==> src/rtl/rotary_input_conditioner.sv <==
// Rotary encoder front end: 2-flop synchronise, debounce, change pulse and sticky illegal flag.
// Optional push switch channel (press_pulse) is compiled in when ROTARY_PRESS_EN is defined.
module rotary_input_conditioner #(
    parameter int DEBOUNCE_CYCLES = 1000,
    parameter int CNT_W           = 16
) (
    input  logic clk,
    input  logic reset,
    input  logic rotary_a_raw,
    input  logic rotary_b_raw,
`ifdef ROTARY_PRESS_EN
    input  logic rotary_press_raw,
    output logic press_pulse,
`endif
    output logic rotary_inc_a,
    output logic rotary_inc_b,
    output logic change_pulse,
    output logic illegal_flag
);

`ifdef ROTARY_PRESS_EN
    localparam int NCH = 3;
`else
    localparam int NCH = 2;
`endif

    localparam logic [CNT_W-1:0] CNT_MAX = CNT_W'(DEBOUNCE_CYCLES - 1);

    logic [NCH-1:0]            rawIn;
    logic [NCH-1:0]            sync1_q;
    logic [NCH-1:0]            sync2_q;
    logic [NCH-1:0]            clean_q;
    logic [NCH-1:0]            clean_d;
    logic [NCH-1:0]            cleanPrev_q;
    logic [NCH-1:0][CNT_W-1:0] cnt_q;
    logic [NCH-1:0][CNT_W-1:0] cnt_d;
    logic                      change_pulse_q;
    logic                      change_pulse_d;
    logic                      illegal_q;
    logic                      illegal_d;
    logic [1:0]                abToggle;

`ifdef ROTARY_PRESS_EN
    logic press_pulse_q;
    logic press_pulse_d;
    assign rawIn = {rotary_press_raw, rotary_b_raw, rotary_a_raw};
`else
    assign rawIn = {rotary_b_raw, rotary_a_raw};
`endif

    // Change and illegal detection look one cycle behind, so their outputs trail the clean levels.
    assign abToggle = clean_q[1:0] ^ cleanPrev_q[1:0];

    always_comb begin
        clean_d        = clean_q;
        cnt_d          = cnt_q;
        change_pulse_d = |abToggle;
        illegal_d      = illegal_q | (&abToggle);
        for (int ch = 0; ch < NCH; ch++) begin
            if (sync2_q[ch] == clean_q[ch]) begin
                cnt_d[ch] = '0;
            end else if (cnt_q[ch] == CNT_MAX) begin
                clean_d[ch] = sync2_q[ch];
                cnt_d[ch]   = '0;
            end else begin
                cnt_d[ch] = cnt_q[ch] + CNT_W'(1);
            end
        end
    end

`ifdef ROTARY_PRESS_EN
    assign press_pulse_d = clean_q[2] & ~cleanPrev_q[2];
`endif

    always_ff @(posedge clk) begin
        if (reset) begin
            sync1_q        <= '0;
            sync2_q        <= '0;
            cnt_q          <= '0;
            clean_q        <= '0;
            cleanPrev_q    <= '0;
            change_pulse_q <= 1'b0;
            illegal_q      <= 1'b0;
`ifdef ROTARY_PRESS_EN
            press_pulse_q  <= 1'b0;
`endif
        end else begin
            sync1_q        <= rawIn;
            sync2_q        <= sync1_q;
            cnt_q          <= cnt_d;
            clean_q        <= clean_d;
            cleanPrev_q    <= clean_q;
            change_pulse_q <= change_pulse_d;
            illegal_q      <= illegal_d;
`ifdef ROTARY_PRESS_EN
            press_pulse_q  <= press_pulse_d;
`endif
        end
    end

    assign rotary_inc_a = clean_q[0];
    assign rotary_inc_b = clean_q[1];
    assign change_pulse = change_pulse_q;
    assign illegal_flag = illegal_q;
`ifdef ROTARY_PRESS_EN
    assign press_pulse  = press_pulse_q;
`endif

endmodule
==> config.mk <==
export PLATFORM = asap7
export DESIGN_NAME = rotary_input_conditioner
export DESIGN_NICKNAME = d
export VERILOG_FILES = /design/src/rtl/rotary_input_conditioner.sv
export SDC_FILE = /design/constraint.sdc
export NUM_CORES = 1
export LEC_CHECK = 0
export ABC_AREA = 1
export BUFFER_PORTS_ARGS = -buffer_cell BUFx2_ASAP7_75t_R
export CELL_PAD_IN_SITES_DETAIL_PLACEMENT = 1
export CELL_PAD_IN_SITES_GLOBAL_PLACEMENT = 2
export CORE_ASPECT_RATIO = 0.7
export CORE_MARGIN = 1
export CORE_UTILIZATION = 42
export CORNER = WC
export DETAILED_ROUTE_END_ITERATION = 8
export GPL_TIMING_DRIVEN = 1
export MAX_ROUTING_LAYER = M5
export PLACE_DENSITY = 0.87
export RECOVER_POWER = 50
export SLEW_MARGIN = 30
export SYNTH_ARGS = -nofsm -noshare
export SYNTH_HDL_FRONTEND = slang
export SYNTH_SLANG_ARGS = --single-unit
==> constraint.sdc <==
# times in ps, capacitances in fF
create_clock -name clk -period 400 [get_ports clk]
set_clock_uncertainty 15 [all_clocks]
set_input_delay 20 -clock clk [delete_from_list [all_inputs] [get_ports clk]]
set_output_delay 20 -clock clk [all_outputs]
set_load 2 [all_outputs]
==> flow_summary_export.csv, run 1 <==
group,metric,value,unit
status,status,"finished clean",
hold_path,hold_class,"in -> reg",
worst_setup_path,cp_max_fo,5,
place,port_buffers,7,
route,num_vias,1835,
job,drv_cap,0,
worst_setup_path,startpoint_type,"flop",
floorplan,num_rows,27,
yosys,ys_types,23,
yosys,synth_area_leaders,"DFFHQNx1 (37%), NOR2x1 (13%), NOR2x2 (8.7%), NAND2x1 (7.1%), XNOR2x2 (6.2%)",
route,avgViaCountPerCell,5.53,
timing,period_share,0.956,
global_routing,grt_usage,0.0685,
pwr,combPwrFrac,0.037,
place,place_hpwl,361,um
floorplan,io_pins,8,
timing,slew_headroom,0.702,
timing,setup_viol,0,
clock_network,post_cts_resized,0,
clock_network,htree_levels,2,
hold_path,worstHoldPathCells,5,
worst_setup_path,timing.rr.end,"cnt_q[28]",
worst_setup_path,crit_chain,"NOR2x2 -> NAND2x1 -> NOR2x1 -> AND2x2 -> XOR2x2 -> NOR2x1",
yosys,syn_avg_cell_area,0.139,um^2
cells_and_area,fillers,519,
worst_setup_path,endpoint_kind,"flop",
yosys,synth.cell_area,33.4,um^2
pwr,power_density,4240,nW/um^2
route,drc,0,
yosys,postSynthCellCount,241,
place,globalplace.congestion,0.523,
yosys,synth_top_cell_by_area,"DFFHQNx1",
global_routing,grt_pass1_wl,812,um
hold_path,timing.hold.worst_endpoint,"cleanPrev_q[1]",
route,wl_per_cell,1.40,um
cells_and_area,antenna_cells,0,
cells_and_area,final_common_cell,"NOR2x1",
pwr,leakage,445,nW
global_routing,first_global_vias,1796,
timing,final-max-slew-violation-count,0,
yosys,synth_nets,245,
worst_setup_path,crit_buf_inv,0,
floorplan,die-height,9.46,um
cells_and_area,nets,281,
route,routed_wl,465,um
pwr,vdd_drop_max,2.00,mV
timing,fmax,2620,MHz
floorplan,initial_core_util,0.433,
worst_setup_path,r2r_start,"cnt_q[16]",
yosys,yosysWarnings,1,
pwr,p_int,121,uW
worst_setup_path,required,444,ps
global_routing,overflow,0,
route,drt_pass1_iterations,2,
worst_setup_path,max_stage_delay,110,ps
pwr,power.net_switching,37.3,uW
timing,fin_ws,17.8,ps
clock_network,numCtsBuffers,5,
cells_and_area,area_growth,12.0,%
cells_and_area,drive_gt1_frac,0.396,
clock_network,ctsRootBufferMaster,"BUFx2",
route,final_antenna_net_count,0,
yosys,yosysSeqAreaShare,0.366,
place,post-place-ws,18.6,ps
timing,tightest_slew,95.3,ps
worst_setup_path,rrSetupSlack,18,ps
pwr,p_clk_frac,0.345,
route,drt_iter0_drc,6,
worst_setup_path,cpMostUsedCell,"NOR2x1",
clock_network,clk_pin_slew,66,ps
worst_setup_path,worstSetupPathType,"reg -> reg",
clock_network,cts_buffer_depth,2,
timing,finalSetupTns,0,ps
worst_setup_path,cp_top_family,"simple AND/OR/NAND/NOR gates",
global_routing,grt_start_max_net_pins,16,
yosys,synth-seq-cells,42,
floorplan,die_x,12.7,um
hold_path,min_from,"reset",
timing,grt_setup_unrepaired,"no",
pwr,seqPwrFrac,0.617,
pwr,switching_share,0.235,
clock_network,insertion_delay,83,ps
cells_and_area,layout.cells.most_common_list,"NOR2x1 (52), DFFHQNx1 (42), BUFx2 (36)",
yosys,yosys.area.top_type_share,0.366,
clock_network,cts_tree,"done",
worst_setup_path,worstPathArrival,426,ps
floorplan,core_area,77.2,um^2
clock_network,cts_sinks,42,
worst_setup_path,r2r_cells,6,
timing,finalCriticalPeriod,382,ps
timing,hold_viol_final,0,
worst_setup_path,crit_slowest_cell,"DFFHQNx1",
floorplan,die-area,120,um^2
==> layout make-up <==
class	instances	area, um^2	share of cell area
clock buffer	6	0.569	0.0152
clock inverter	2	0.190	0.00506
inverter	23	1.01	0.0269
multi-input combinational	172	19.4	0.517
sequential	42	12.2	0.327
tap	54	1.57	0.0421
timing repair buffer	33	2.49	0.0666
==> per-stage QoR <==
stage	area (um^2)	power (mW)	util	hold WS, ps	cells
global placement	35.9	0.107	0.466	41.8	312
floorplan	33.4	0.107	-	15.9	241
detailed placement	35.9	0.107	0.466	42.1	312
finish	37.4	0.159	0.485	6.77	332
global route	37.4	0.164	0.485	1.08	332
CTS	37.4	0.161	0.485	11.9	330
==> cells by family after synthesis <==
logic type,share of synthesized area
and+or+nand+nor,0.393
buffers and inverters,0.0528
DFF,0.366
xor gates and xnor gates,0.125
AOI/OAI and AO/OA,0.0632
==> registers in the layout (all words and copies together), names as in the netlist <==
signal and cells:
change_pulse 1, cleanPrev_q 2, clean_q 2, cnt_q 32, illegal_flag 1, sync1_q 2, sync2_q 2
==> layer usage <==
metal / vias to the layer above / global-route usage / wire length [um]
M5: 0 / 0.0142 / 4
M6: 0 / - / 0
M3: 19 / 0.0908 / 195
M2: 1014 / 0.135 / 250
M7: - / - / 0
M4: 3 / 0.0168 / 13
M1: 799 / - / -
==> cell usage after synthesis, drive strengths merged <==
cell type   n
AND2       14
OA21        5
OAI21       9
NAND2      30
AO21        1
NAND3       5
INV        23
XNOR2      13
AND3        5
DFFHQN     42
AND4        2
AOI21       4
BUF         4
XOR2       13
NOR2       71
==> power by group through the flow <==
stage	Combinational, mW	Sequential (mW)	Clock (mW)
detailed placement	0.00479	0.102	0
global route	0.00614	0.0982	0.0594
floorplan	0.00451	0.102	0
finish	0.00588	0.0981	0.0549
CTS	0.00594	0.0982	0.0565
global placement	0.00480	0.102	0
==> how the worst max path moves through the flow <==
| stage | startpoint | to | slack, ps | cells after the start |
|---|---|---|---|---|
| finish | cnt_q[16] | cnt_q[28] | 18 | 6 |
| global route | cnt_q[16] | cnt_q[28] | 1 | 6 |
| CTS | cnt_q[16] | cnt_q[25] | 11 | 6 |
| detailed placement | cnt_q[16] | cnt_q[26] | 19 | 6 |
| global placement | cnt_q[16] | cnt_q[26] | 21 | 6 |
| floorplan | cnt_q[4] | cnt_q[10] | 31 | 7 |
==> timing repair <==
action,in CTS,in global routing
hold buffers,10,0
setup buffers,0,2
setup endpoints to repair,0,4
hold endpoints to repair,10,0
==> worst register-to-register path: cells and delay by family (launching register included) <==
family                    cells  stage delay (ps)
and+or+nand+nor               5              193
xor gates and xnor gates      1               41
DFF                           1              110
Note: power is estimated with default switching activity, not from simulation.
==> run 2: changes to the inputs <==
- CORE_ASPECT_RATIO: 0.7 -> not set
==> run 2 against run 1 <==
Total power increased by 4.2%. Critical path depth unchanged. Hold slack improved by 7.3 ps. First-iteration DRC count decreased by 67%. Clock power increased by 12%. Count of clock-buffer cells in the layout increased by 1. Global-route usage decreased by 0.34 points. Largest power group unchanged.
==> flow_summary_export.csv, run 2 (synthesized netlist as in run 1, its figures left out) <==
group,metric,value,unit
worst_setup_path,endpoint_kind,"flop",
clock_network,ctsRootBufferMaster,"BUFx2",
cells_and_area,fillers,509,
clock_network,insertion_delay,80,ps
timing,hold_ws,14.1,ps
route,wl_m2,195,um
place,dp.cells,320,
place,port_buffers,7,
cells_and_area,largest_register,"cnt_q",
route,drt_iter0_drc,2,
global_routing,grt_start_max_net_pins,13,
timing,period_share,0.953,
status,status,"finished clean",
route,drc,0,
floorplan,initial_core_util,0.437,
clock_network,cts_tree,"done",
worst_setup_path,max_stage_delay,102,ps
global_routing,grt_pass1_wl,791,um
worst_setup_path,cp_top_family,"simple AND/OR/NAND/NOR gates",
cells_and_area,final_common_cell,"NOR2x1",
floorplan,die_x,10.9,um
route,drt_pass1_iterations,2,
floorplan,num_rows,32,
clock_network,numCtsBuffers,5,
worst_setup_path,required,441,ps
timing,hold_viol_final,0,
clock_network,htree_levels,2,
worst_setup_path,crit_buf_inv,0,
cells_and_area,largest_reg_flops,32,
global_routing,grt_usage,0.0650,
worst_setup_path,crit_chain,"NOR2x1 -> NAND2x1 -> NOR2x1 -> NAND2x1 -> XNOR2x2 -> NOR2x1",
timing,fin_ws,18.6,ps
cells_and_area,final_cell_count_no_fill,341,
route,wl_m4,19,um
clock_network,clk_pin_slew,57,ps
route,routed_wl,449,um
place,globalplace.congestion,0.517,
cells_and_area,fin_util,0.495,
cells_and_area,layout.cells.most_common_list,"NOR2x1 (51), DFFHQNx1 (42), BUFx2 (33)",
place,place_hpwl,351,um
cells_and_area,seq_area,12.2,um^2
cells_and_area,drive_gt1_frac,0.394,
cells_and_area,multi_input_area,19.4,um^2
cells_and_area,antenna_cells,0,
timing,fmax,2620,MHz
pwr,vdd_drop_max,1.39,mV
floorplan,die-height,10.9,um
floorplan,core_area,76.5,um^2
place,post-place-ws,23.7,ps
route,num_vias,1790,
timing,final-max-slew-violation-count,0,
route,avgViaCountPerCell,5.25,
pwr,leakage,451,nW
cells_and_area,area_growth,13.3,%
worst_setup_path,startpoint_type,"flop",
worst_setup_path,crit_slowest_cell,"DFFHQNx1",
timing,slew_headroom,0.704,
floorplan,die-area,119,um^2
worst_setup_path,cpMostUsedCell,"NOR2x1",
route,wl_m3,227,um
hold_path,worstHoldPathCells,5,
timing,finalSetupTns,0,ps
global_routing,overflow,0,
route,final_antenna_net_count,0,
floorplan,io_pins,8,
hold_path,hold_class,"in -> reg",
cells_and_area,nets,281,
clock_network,cts_sinks,42,
worst_setup_path,worstSetupPathType,"reg -> reg",
global_routing,first_global_vias,1855,
clock_network,cts_buffer_depth,2,
timing,tightest_slew,94.7,ps
timing,finalCriticalPeriod,381,ps
pwr,power_density,4370,nW/um^2
timing,setup_viol,0,
worst_setup_path,worstPathArrival,422,ps
route,wl_per_cell,1.32,um
worst_setup_path,cp_max_fo,5,
worst_setup_path,r2r_cells,6,
worst_setup_path,cp.depth,6,
job,drv_cap,0,
[run 2: final timing paths]
| path | startpoint | end | slack [ps] |
|---|---|---|---|
| worst max register to register | cnt_q[0] | cnt_q[9] | 19 |
| worst min register to register | sync1_q[1] | sync2_q[1] | 60 |
| worst min-delay path | reset | sync2_q[0] | 14 |
| worst max-delay path | cnt_q[0] | cnt_q[9] | 19 |
[run 2: layout make-up]
cell class,instances,area share
multi-input combinational,172,0.511
timing repair buffer,33,0.0666
inverter,23,0.0266
clock buffer,7,0.0231
sequential,42,0.323
tap,64,0.0493
[run 2: worst register-to-register path, stage by stage (launching register included)]
cell      delay (ps)
DFFHQNx1         102
NOR2x1            44
NAND2x1           43
NOR2x1            51
NAND2x1           30
XNOR2x2           59
NOR2x1            15
[run 2: timing repair]
action | 4_1_cts | 5_1_grt
setup endpoints to repair | 0 | 5
resized for setup | 0 | 0
hold endpoints to repair | 10 | 0
setup buffers | 0 | 4
hold buffers | 10 | 0
[run 2: where the power goes]
group	switching, mW	internal, mW
combinational	0.00292	0.00265
clock	0.0301	0.0315
sequential	0.000367	0.0976
total	0.0334	0.132
[run 2: per-layer routing]
layer,vias to the layer above,share of wire,GRT usage
M7,-,0,-
M6,0,0,-
M5,0,0.013,0.0128
M4,8,0.042,0.0169
M3,23,0.51,0.105
M2,961,0.43,0.108
M1,798,-,-
[run 2: through the flow]
| step | area [um^2] | power, mW |
|---|---|---|
| final | 37.9 | 0.166 |
| after global routing | 37.9 | 0.170 |
| after CTS | 37.7 | 0.167 |
| after detailed placement | 36.1 | 0.107 |
| after global placement | 36.1 | 0.107 |
| after floorplan | 33.4 | 0.107 |
